File: src/rtl/stack_arbiter.sv
// Round-robin arbiter that shares one LIFO stack between two requesters.
// It sequences each push/pop, tracks occupancy and returns ack/err/rdata to the winner.
module stack_arbiter #(
  parameter int DW    = 2,
  parameter int DEPTH = 256,
  parameter int CW    = 9
) (
  input  logic          clk,
  input  logic          rst,
  input  logic          req0,
  input  logic          op0,
  input  logic [DW-1:0] wd0,
  input  logic          req1,
  input  logic          op1,
  input  logic [DW-1:0] wd1,
  output logic          ack0,
  output logic          ack1,
  output logic          err,
  output logic [DW-1:0] rdata,
  output logic          stk_push,
  output logic          stk_pop,
  output logic [DW-1:0] stk_in,
  input  logic [DW-1:0] stk_out,
  input  logic          stk_empty,
  output logic [CW-1:0] count,
  output logic          full,
  output logic          busy
);

  // state | meaning
  // IDLE  | sample requests, grant round-robin, latch id/op/data
  // EXEC  | drive one push or pop strobe, or flag a reject
  // WAIT  | stack has registered pop data; capture it into rdata
  // RESP  | one-cycle ack to the granted requester, err = reject flag
  typedef enum logic [1:0] {IDLE, EXEC, WAIT, RESP} state_t;

  localparam logic [CW-1:0] DEPTH_C = CW'(DEPTH);
  localparam logic [CW-1:0] ONE_C   = CW'(1);

  state_t        state_q, state_d;
  logic [CW-1:0] count_q, count_d;
  logic [DW-1:0] rdata_q, rdata_d;
  logic [DW-1:0] wd_q, wd_d;
  logic          last_q, last_d;
  logic          id_q, id_d;
  logic          op_q, op_d;
  logic          rej_q, rej_d;
  logic          grant;

  always_ff @(posedge clk or negedge rst) begin
    if (!rst) begin
      state_q <= IDLE;
      count_q <= '0;
      rdata_q <= '0;
      wd_q    <= '0;
      last_q  <= 1'b1;
      id_q    <= 1'b0;
      op_q    <= 1'b0;
      rej_q   <= 1'b0;
    end else begin
      state_q <= state_d;
      count_q <= count_d;
      rdata_q <= rdata_d;
      wd_q    <= wd_d;
      last_q  <= last_d;
      id_q    <= id_d;
      op_q    <= op_d;
      rej_q   <= rej_d;
    end
  end

  always_comb begin
    state_d  = state_q;
    count_d  = count_q;
    rdata_d  = rdata_q;
    wd_d     = wd_q;
    last_d   = last_q;
    id_d     = id_q;
    op_d     = op_q;
    rej_d    = rej_q;
    grant    = 1'b0;
    stk_push = 1'b0;
    stk_pop  = 1'b0;
    stk_in   = '0;
    ack0     = 1'b0;
    ack1     = 1'b0;
    err      = 1'b0;

    case (state_q)
      IDLE: begin
        if (req0 || req1) begin
          // With both requesting, the one that did not win last time goes first.
          grant   = (req0 && req1) ? ~last_q : req1;
          id_d    = grant;
          op_d    = grant ? op1 : op0;
          wd_d    = grant ? wd1 : wd0;
          last_d  = grant;
          rej_d   = 1'b0;
          state_d = EXEC;
        end
      end
      EXEC: begin
        if (!op_q) begin
          if (count_q < DEPTH_C) begin
            stk_push = 1'b1;
            stk_in   = wd_q;
            count_d  = count_q + ONE_C;
            rej_d    = 1'b0;
          end else begin
            rej_d = 1'b1;
          end
          state_d = RESP;
        end else if ((count_q != '0) && !stk_empty) begin
          stk_pop = 1'b1;
          count_d = count_q - ONE_C;
          rej_d   = 1'b0;
          state_d = WAIT;
        end else begin
          rej_d   = 1'b1;
          state_d = RESP;
        end
      end
      WAIT: begin
        rdata_d = stk_out;
        state_d = RESP;
      end
      RESP: begin
        ack0    = ~id_q;
        ack1    = id_q;
        err     = rej_q;
        state_d = IDLE;
      end
      default: state_d = IDLE;
    endcase
  end

  assign rdata = rdata_q;
  assign count = count_q;
  assign full  = (count_q == DEPTH_C);
  assign busy  = (state_q != IDLE);

endmodule

File: config.mk
export PLATFORM = ihp-sg13g2
export DESIGN_NAME = stack_arbiter
export DESIGN_NICKNAME = d
export VERILOG_FILES = /design/src/rtl/stack_arbiter.sv
export SDC_FILE = /design/constraint.sdc
export NUM_CORES = 1
export LEC_CHECK = 0
export ABC_AREA = 1
export BUFFER_PORTS_ARGS = -buffer_cell sg13g2_buf_4
export CAP_MARGIN = 20
export CORE_MARGIN = 20
export CORE_UTILIZATION = 40
export CTS_CLUSTER_SIZE = 7
export DETAILED_ROUTE_END_ITERATION = 8
export PLACE_DENSITY = 0.65
export SLEW_MARGIN = 40
export SYNTH_ARGS = -nofsm -noshare
export SYNTH_HDL_FRONTEND = slang
export SYNTH_SLANG_ARGS = --single-unit
export TNS_END_PERCENT = 5
File: constraint.sdc
create_clock -name clk -period 1.13 [get_ports clk]
set_clock_uncertainty 0.1 [all_clocks]
set_input_delay 0.113 -clock clk [delete_from_list [all_inputs] [get_ports clk]]
set_output_delay 0.113 -clock clk [all_outputs]
set_load 0.03 [all_outputs]
After elaboration in Yosys (flattened, before gate mapping)
Index checks and enable logic that the tools add are counted.
{"block": "totals", "wordCells": 58, "latch_bits": 0, "inputBits": 13, "mem_bits_ro": 0, "n_memories": 0, "ramBits": 0, "register_bits": 19}
{"block": "classes", "div": 0, "n_lt_le_gt_ge": 1, "n_addsub": 2, "eq_ne": 6, "n_bitwise": 2, "multipliers": 0, "muxes": 27, "shift": 0, "reduce_logical": 12}
{"op": "9-bit 2-to-1 mux", "n": 3}
{"op": "1-bit 2-to-1 mux", "n": 17}
{"op": "2-bit 2-to-1 mux", "n": 5}
{"op": "9-bit by 1-bit adder with 9-bit output, second input constant", "n": 1}
{"op": "9-bit equality test, second input constant", "n": 1}
{"op": "9-bit < comparator, second input constant", "n": 1}
{"op": "9-bit nonzero test", "n": 1}
{"op": "9-bit by 1-bit subtractor with 9-bit output, second input constant", "n": 1}
{"op": "2-bit case mux with 4 select lines", "n": 1}
{"op": "2-bit nonzero test", "n": 3}
{"op": "2-bit equality test, second input constant", "n": 2}
{"op": "2-bit AND reduction", "n": 2}
{"op": "3-bit AND reduction", "n": 1}
{"op": "2-bit by 1-bit equality test with 1-bit output, second input constant", "n": 1}
{"op": "1-bit logical AND", "n": 2}
{"op": "2-bit logical NOT", "n": 1}
{"op": "2-bit by 1-bit inequality test with 1-bit output, second input constant", "n": 1}
{"op": "2-bit inequality test, second input constant", "n": 1}
{"op": "1-bit inverter", "n": 2}
{"op": "1-bit case mux with 2 select lines", "n": 1}
{"op": "1-bit logical NOT", "n": 1}
{"op": "1-bit logical OR", "n": 1}

Depth between registers and ports, before layout
Gate-level depths: netlist (run 1).
{"block": "depth", "word_depth": 5, "mapped_depth": 10, "mapped_depth_nobuf": 9}

Worst setup path before layout (run 1)
Ideal clock, no wire load.
{"block": "synth_timing", "path_type": "reg2reg", "from": "register count_q[4], in the netlist count[4]", "to": "register count_q[0], in the netlist count[0]", "path_stages_with_launch": 9, "synth_period_minus_slack_ns": 1.176, "arrival_ns": 0.952, "path_buffers": 1, "required_time_ns": 0.906, "setup_slack_ns": -0.046, "path_cell_list": "dfrbpq_1 -> nor2_2 -> nand3_1 -> nor3_2 -> nand2_2 -> nand3_1 -> nand2_2 -> buf_8 -> xnor2_1"}
{"block": "synth_between", "elab_chain_len": 4, "word_cells_on_any_way": 6, "classes_between": "order compare (1); eq/ne (1); reduce/logical (4)"}
{"element": "start, declared", "line_no": "41", "text": "logic [CW-1:0] count_q, count_d;"}
{"element": "start signal, assigned", "line_no": "62", "text": "count_q <= count_d;"}
{"element": "branches (longest 3 deep; another with 9-bit < comparator)"}
{"element": "3-bit AND reduction (no line) (*)"}
Every way passes the cells marked *.
A chain may end at the register's enable or synchronous reset.

Worst setup path after layout (run 1)
{"block": "layout_timing", "from": "register count_q[4], in the netlist count[4]", "to": "output port stk_pop"}
{"block": "layout_between", "elab_chain_len": 5}
{"element": "9-bit nonzero test", "line_no": "113", "text": "end else if ((count_q != '0) && !stk_empty) begin"}
{"element": "1-bit logical AND", "line_no": "113"}
{"element": "1-bit 2-to-1 mux", "line_no": "113"}
{"element": "1-bit 2-to-1 mux", "line_no": "103", "text": "if (!op_q) begin"}
{"element": "1-bit 2-to-1 mux", "line_no": "89", "text": "case (state_q)"}
{"element": "end, declared", "line_no": "21", "text": "output logic stk_pop,"}
Every way passes these cells.

==> results of run 1 <==
==> layout make-up <==
class                   count  area (µm²)  share of cell area [%]
clock buffers               7        87.1                    2.94
clock inverters             1        5.44                   0.184
inverters                  23         134                    4.53
multi-input cells         107        1030                    34.8
flip-flops and latches     19         943                    31.8
repair buffers             65         762                    25.7
==> flip-flops by register name, summed over array words and instances (netlist names) <==
| name | cells |
|---|---|
| wd_q | 2 |
| rej_q | 1 |
| id_q | 1 |
| op_q | 1 |
| state_q | 2 |
| rdata | 2 |
| count | 9 |
| last_q | 1 |
==> cell families (layout without fill, tap and decap cells) <==
| logic type | Yosys count | count (layout) | synth area share, % |
|---|---|---|---|
| AND/OR/NAND/NOR | 63 | 63 | 23.5 |
| flip-flops | 19 | 19 | 43.2 |
| AO/OA/AOI/OAI | 27 | 27 | 11.8 |
| multiplexers | 2 | 2 | 1.69 |
| XOR/XNOR | 15 | 15 | 10.1 |
| buffers and inverters | 27 | 96 | 9.69 |
==> final timing paths <==
path,startpoint,endpoint,slack [ns],cells after the start
worst min register to register,rej_q,rej_q,0.20,2
worst max register to register,count[4],count[7],-0.11,9
max in group asynchronous,rst,rdata[0],0.61,2
worst min-delay path,wd1[1],wd_q[1],0.01,3
worst max-delay path,count[4],stk_pop,-0.17,8
min in group asynchronous,rst,last_q,0.02,1
==> worst max-delay path, cell delays in order (launching register included) <==
cell and delay, ns:
dfrbpq_2 0.19, nor2_2 0.05, nand3_1 0.14, nor3_2 0.16, nand2_2 0.08, nand3_1 0.06
buf_1 0.09, inv_2 0.04, buf_8 0.08
==> through the flow <==
step | setup TNS, ns | area [µm²]
2_1_floorplan | 0 | 2170
3_3_place_gp | -0.409 | 2770
3_5_place_dp | -0.739 | 2770
4_1_cts | -1.21 | 2900
5_1_grt | -2.44 | 2960
6_report | -1.17 | 2960
==> what timing repair did <==
action | in CTS | in global routing
setup buffers | 0 | 7
pin swaps | 0 | 4
hold buffers | 1 | 0
gates resized for setup | 5 | 4
setup endpoints to repair | 14 | 14
endpoints found under the hold margin | 1 | 0
==> report_power, final <==
| part | total, µW | internal [µW] | switching, µW |
|---|---|---|---|
| sequential | 1550 | 1400 | 151 |
| clock | 339 | 185 | 154 |
| combinational | 2300 | 1040 | 1260 |
| total | 4190 | 2620 | 1570 |
==> routing by layer <==
| layer | part of all wire [%] | vias to the layer above | wire length [µm] | GRT usage [%] |
|---|---|---|---|---|
| Metal1 | - | 634 | - | - |
| Metal2 | 56 | 495 | 2560 | 13.2 |
| Metal3 | 42 | 22 | 1940 | 8.27 |
| Metal4 | 1.9 | 2 | 87 | 0 |
| Metal5 | 0.30 | - | 14 | 0 |
==> placed cells by master, fill, tap and decap left out, drive strengths merged <==
cell type / netlist / layout
inv: 23 / 24
a21o: 1 / 1
xnor2: 7 / 7
mux2: 2 / 2
buf: 4 / 71
o21ai: 15 / 15
dfrbpq: 19 / 19
nor2: 15 / 15
a22oi: 3 / 3
dlygate4sd3: 0 / 1
and2: 2 / 2
nand2: 31 / 31
a21oi: 8 / 8
nor3: 4 / 4
nand2b: 1 / 1
nor2b: 2 / 2
xor2: 8 / 8
nand3: 8 / 8
==> metrics.yaml, run 1 <==
routing:
  viasPerCell: 5.19
  wl_per_cell_um: 20.7
  vias: 1153
  remaining_drc_errors: 0
  drt-initial-drc-count: 88
  totalWireLength_um: 4600
  antenna_left: 0
  first_pass_iters: 4
timing:
  drv_fanout: 0
  layout_min_cycle_time_ns: 1.30
  hold_slack_ns: 0.0123
  hold_viol_final: 0
  rsz0062_at_grt: "true"
  setup_slack_ns: -0.170
  tightestPinTransition_ns: 0.378
  slew_headroom_pct: 84.9
  post-route-period-util_pct: 115
  max_freq_ghz: 0.769
  slew_viol_final: 0
  setup_viol: 13
pwr:
  pwr_density_cell_nw_per_um2: 1410
  ir_worst_vdd_mv: 11.0
  p_total_uw: 4190
  p_leak_uw: 0.144
place:
  place_ws_ns: -0.0933
  dpl.cell_count: 206
  dp_hpwl_um: 3750
  numPortBuffers: 32
  globalplace.congestion: 0.535
die:
  die_x_um: 113
  rows: 18
  start_util_pct: 43.4
  core_area_um2: 4960
  n_tap_cell: 0
  die_y_um: 113
  num_io_pins: 33
  dieArea_um2: 12900
clocking:
  htree_levels: 2
  clkLatencyLatePin_ns: 0.19
  numCtsBuffers: 5
  clk_pin_slew_worst_paths_ns: 0.04
  cts.sinks: 19
  clock-root-buffer: "buf_4"
  cts_buffer_depth: 2
  cts_tree: "done"
yosys:
  seq_area_frac_synth_pct: 43.2
  syn_area_um2: 2150
  yosysTopAreaCell: "dfrbpq_1"
  synth.top_cell.area_share_pct: 43.2
  synth.distinct_cells: 22
  syn_inst: 153
  synthTopCellsByCount: "nand2_1 (29), inv_1 (20), dfrbpq_1 (19)"
  synth-main-ff-cell: "dfrbpq_1"
  synthTopCellsByArea: "dfrbpq_1 (43%), nand2_1 (9.8%), o21ai_1 (6.3%)"
  yosysWarningCount: 1
  ys_seq_elements: 19
  syn-num-nets: 166
  yosysMostFrequentCell: "nand2_1"
  syn_avg_cell_area_um2: 14.1
critical_path:
  worstSetupPathType: "reg2out"
  critPathLaunchType: "flop"
  critPathArrivalTime_ns: 1.09
  worstPathMaxFanout: 2
  cp-end-kind: "primary output"
  cp.required_ns: 0.92
outcome:
  status: "finished with violations"
  violations: "setup timing"
global_routing:
  antenna_found_initial: 0
  grt_pass1_vias: 1187
  grt_first_pass_wirelength_um: 7250
  grt_overflow: 0
  grt_max_degree: 9
  grt_use_total_pct: 5.22
cells_and_area:
  post-route-util_pct: 59.7
  n_fill_cell: 281
  syn2layout_area_growth_pct: 37.6
  antenna_cells: 0
  instances_no_fill: 222
  drive_above_1_share_pct: 28.8
  final_nets: 234
flow_run:
  max-cap-violations: 0
hold_path:
  hold_class: "in2reg"
No activity file was read; power rests on OpenSTA's default activity.
==> run 2: changes to the inputs <==
PLACE_DENSITY = not set   (was 0.65)
clock period = 1.2 ns   (was 1.13 ns; I/O delays follow)
==> metrics.yaml, run 2 (synthesis results as in run 1) <==
outcome:
  status: "finished with violations"
  violations: "setup timing"
routing:
  antenna_left: 0  # unchanged
  highest_layer: "Metal4"
  remaining_drc_errors: 0  # unchanged
  wl_per_cell_um: 21.2  # +2.3%
  wl_metal4_um: 181  # +110%
  wl_metal3_um: 1840  # -5.3%
  totalWireLength_um: 4720  # +2.8%
  drt-initial-drc-count: 80  # -9.1%
  vias: 1166  # +1.1%
  metal2_length_um: 2710  # +5.9%
  viasPerCell: 5.23  # +0.67%
  first_pass_iters: 4  # unchanged
timing:
  hold_viol_final: 0  # unchanged
  tightestPinTransition_ns: 0.314  # -0.0645 ns
  slew_viol_final: 0  # unchanged
  layout_min_cycle_time_ns: 1.21
  setup-tns-final_ns: -0.0207  # +1.15 ns
  drv_fanout: 0  # unchanged
  post-route-period-util_pct: 101
  setup_slack_ns: -0.0134  # +0.157 ns
  setup_viol: 3  # -10
  rsz0062_at_grt: "true"
  slew_headroom_pct: 87.5  # +2.6 points
  max_freq_ghz: 0.824
global_routing:
  grt_overflow: 0  # unchanged
  grt_pass1_vias: 1168  # -1.6%
  grt_max_degree: 9  # unchanged
  grt_first_pass_wirelength_um: 7420  # +2.4%
  antenna_found_initial: 0  # unchanged
  grt_use_total_pct: 5.46  # +0.24 points
die:
  dieArea_um2: 12900  # unchanged
  die_x_um: 113  # unchanged
  n_tap_cell: 0  # unchanged
  start_util_pct: 43.4  # unchanged
  die_y_um: 113  # unchanged
  core_area_um2: 4960  # unchanged
  num_io_pins: 33  # unchanged
  rows: 18  # unchanged
clocking:
  numCtsBuffers: 5  # unchanged
  cts_tree: "done"
  clkLatencyLatePin_ns: 0.19  # about the same
  clk_pin_slew_worst_paths_ns: 0.04  # about the same
  htree_levels: 2  # unchanged
  cts_buffer_depth: 2  # unchanged
  clock-root-buffer: "buf_4"
  cts.sinks: 19  # unchanged
critical_path:
  critPathLaunchType: "flop"
  worstSetupPathType: "reg2reg"
  cp.required_ns: 1.17  # +0.25 ns
  worstPathMaxFanout: 3  # +1
  critPathArrivalTime_ns: 1.18  # +0.09 ns
  cp-end-kind: "flop"
cells_and_area:
  regArea_um2: 942  # -0.19%
  syn2layout_area_growth_pct: 38.6
  n_fill_cell: 295  # +5.0%
  antenna_cells: 0  # unchanged
  largest_reg_flops: 9  # unchanged
  layout_common_cells: "buf_4 (37), buf_1 (27), nand2_1 (26), inv_1 (20), o21ai_1 (15)"
  final_nets: 237  # +1.3%
  drive_above_1_share_pct: 28.7  # -0.13 points
  layout_commonest_cell: "buf_4"
  multi_input_area_um2: 1040  # +1.2%
  fin_area_um2: 2980  # +0.73%
place:
  placed_area_um2: 2700  # -2.4%
  numPortBuffers: 32  # unchanged
  dp_hpwl_um: 3650  # -2.7%
  globalplace.congestion: 0.539  # +0.77%
flow_run:
  max-cap-violations: 0  # unchanged
pwr:
  ir_worst_vdd_mv: 13.2  # +19%
  p_leak_uw: 0.140  # -3.1%
  pwr_density_cell_nw_per_um2: 1320  # -6.7%
hold_path:
  hold_class: "in2reg"
## run 2: power breakdown
part | internal [µW] | switching [µW] | total (µW)
sequential | 1310 | 161 | 1470
combinational | 967 | 1190 | 2160
clock | 156 | 145 | 300
total | 2430 | 1500 | 3940
## run 2: final timing paths
check,start,end,slack (ns),cells past startpoint
min in group asynchronous,rst,last_q,0.04,1
hold / removal,op1,op_q,0.02,3
max in group asynchronous,rst,state_q[0],0.67,2
setup reg to reg,count[4],count[5],-0.01,8
hold reg to reg,last_q,last_q,0.20,2
setup / recovery,count[4],count[5],-0.01,8
## run 2: timing repair
action	4_1_cts	5_1_grt
hold buffers	2	0
gates resized for setup	9	10
setup buffers	10	6
pin swaps	4	7
endpoints found under the hold margin	2	0
setup endpoints to repair	13	13
## run 2: layout make-up
cell class                 count  share of cell area [%]
inverter                      23                    4.56
timing repair buffer          68                    26.3
sequential                    19                    31.6
clock inverter                 1                   0.182
clock buffer                   5                    2.43
multi-input combinational    107                    35.0
## run 2: per-layer routing
layer	global-route usage (%)	vias up
Metal1	-	640
Metal2	14.8	499
Metal3	7.53	27
Metal4	0.497	0
Metal5	0	-
## run 2: worst max-delay path, stage by stage, from the launching register on
cell,delay [ns]
dfrbpq_2,0.19
buf_1,0.07
buf_2,0.09
xor2_1,0.15
buf_2,0.12
nand2_1,0.06
o21ai_1,0.12
xnor2_1,0.12
a21oi_1,0.08
## run 2: per-stage QoR
step / hold WS (ns) / total power, µW / worst slack (ns) / instances / util [%]
floorplan: 0.117 / 2810 / 0.0242 / 153 / -
global placement: 0.187 / 3420 / -0.0481 / 200 / 54.3
detailed placement: 0.189 / 3470 / -0.0712 / 200 / 54.3
CTS: 0.0104 / 3860 / -0.0400 / 218 / 58.6
global route: 0.00365 / 4220 / -0.0873 / 223 / 60.1
finish: 0.0182 / 3940 / -0.0134 / 223 / 60.1
==> run 3: changes to the inputs <==
HOLD_SLACK_MARGIN = 0.15   (was not set)
==> metrics.yaml, run 3 (synthesis results as in run 1) <==
routing:
  antenna_left: 0  # unchanged
  drt-initial-drc-count: 84  # +5.0%
  viasPerCell: 5.09  # -2.6%
  first_pass_iters: 4  # unchanged
  remaining_drc_errors: 0  # unchanged
  totalWireLength_um: 4900  # +3.8%
  wl_per_cell_um: 20.9  # -1.5%
  vias: 1197  # +2.7%
cells_and_area:
  drive_above_1_share_pct: 27.2  # -1.5 points
  syn2layout_area_growth_pct: 47.7
  layout_common_cells: "buf_4 (37), buf_1 (27), nand2_1 (26), inv_1 (20), o21ai_1 (15)"
  final_nets: 249  # +5.1%
  layout_commonest_cell: "buf_4"
  post-route-util_pct: 64.1  # +3.9 points
  antenna_cells: 0  # unchanged
  instances_no_fill: 235  # +5.4%
  n_fill_cell: 268  # -9.2%
  largest_reg_flops: 9  # unchanged
clocking:
  clk_pin_slew_worst_paths_ns: 0.04  # about the same
  clkLatencyLatePin_ns: 0.19  # about the same
  cts_tree: "done"
  htree_levels: 2  # unchanged
  cts_buffer_depth: 2  # unchanged
  cts.sinks: 19  # unchanged
  numCtsBuffers: 5  # unchanged
  clock-root-buffer: "buf_4"
outcome:
  violations: "setup timing"
  status: "finished with violations"
timing:
  slew_viol_final: 0  # unchanged
  setup_viol: 3  # unchanged
  drv_fanout: 0  # unchanged
  rsz0062_at_grt: "true"
  tightestPinTransition_ns: 0.355  # +0.0410 ns
  layout_min_cycle_time_ns: 1.21  # -0.00554 ns
  max_freq_ghz: 0.828  # +0.46%
  slew_headroom_pct: 85.8  # -1.6 points
  hold_viol_final: 0  # unchanged
  post-route-period-util_pct: 101  # -0.46 points
  hold_slack_ns: 0.162  # +0.144 ns
  setup_slack_ns: -0.00790  # +0.00554 ns
critical_path:
  critPathLaunchType: "flop"
  cp.required_ns: 1.17  # about the same
  critPathArrivalTime_ns: 1.17  # about the same
  worstSetupPathType: "reg2reg"
  cp-end-kind: "flop"
  worstPathMaxFanout: 3  # unchanged
die:
  dieArea_um2: 12900  # unchanged
  rows: 18  # unchanged
  die_y_um: 113  # unchanged
  start_util_pct: 43.4  # unchanged
  core_area_um2: 4960  # unchanged
  num_io_pins: 33  # unchanged
  die_x_um: 113  # unchanged
  n_tap_cell: 0  # unchanged
pwr:
  p_leak_uw: 0.135  # -3.6%
  pwr_density_cell_nw_per_um2: 1250  # -5.4%
  p_total_uw: 3970  # +0.82%
  ir_worst_vdd_mv: 13.2  # +0.20%
global_routing:
  grt_use_total_pct: 5.69  # +0.23 points
  grt_first_pass_wirelength_um: 7780  # +4.8%
  grt_pass1_vias: 1208  # +3.4%
  antenna_found_initial: 0  # unchanged
  grt_overflow: 0  # unchanged
  grt_max_degree: 9  # unchanged
place:
  place_ws_ns: -0.0712  # unchanged
  dpl.cell_count: 200  # unchanged
  numPortBuffers: 32  # unchanged
  dp_hpwl_um: 3650  # unchanged
  globalplace.congestion: 0.539  # unchanged
hold_path:
  hold_class: "in2reg"
flow_run:
  max-cap-violations: 0  # unchanged
-- run 3: layout make-up --
cell class,count,area [µm²],share of cell area [%]
multi-input combinational,107,1040,32.8
timing repair buffer,80,982,30.9
sequential,19,942,29.6
inverter,23,136,4.28
clock buffer,5,72.6,2.28
clock inverter,1,5.44,0.171
-- run 3: report_power, final --
group	switching (µW)	total (µW)	internal, µW
logic	1200	2200	994
registers	160	1470	1310
clock network	145	301	156
total	1510	3970	2460
-- run 3: per-layer routing --
layer | global-route usage, % | wire [µm]
Metal2 | 16.0 | 2880
Metal3 | 7.47 | 1830
Metal4 | 0.497 | 195
Metal5 | 0 | 0
-- run 3: worst max-delay path, stage by stage, from the launching register on --
cell and delay, ns:
dfrbpq_2 0.19, buf_1 0.07, buf_2 0.09, xor2_1 0.15, buf_2 0.12, nand2_1 0.06
o21ai_1 0.12, xnor2_1 0.12, a21oi_1 0.08
-- run 3: final timing paths --
| path | cells after the start | start | endpoint | slack, ns |
|---|---|---|---|---|
| setup reg to reg | 8 | count[4] | count[5] | -0.008 |
| hold reg to reg | 2 | last_q | last_q | 0.20 |
| hold / removal | 5 | stk_empty | state_q[0] | 0.16 |
| min in group asynchronous | 2 | rst | last_q | 0.41 |
| setup / recovery | 8 | count[4] | count[5] | -0.008 |
| max in group asynchronous | 3 | rst | state_q[0] | 0.30 |
-- run 3: stage by stage --
| stage | setup TNS (ns) | cell area, µm² |
|---|---|---|
| after detailed placement | -0.437 | 2700 |
| after global routing | -0.804 | 3180 |
| after CTS | -0.0780 | 3110 |
| after floorplan | 0 | 2150 |
| after global placement | -0.299 | 2700 |
| final | -0.0149 | 3180 |
-- run 3: what timing repair did --
| action | 4_1_cts | 5_1_grt |
|---|---|---|
| hold endpoints to repair | 13 | 0 |
| gates resized for setup | 9 | 10 |
| setup buffers | 10 | 6 |
| endpoints found under the setup margin | 13 | 13 |
| pin swaps | 4 | 7 |
| hold buffers | 14 | 0 |
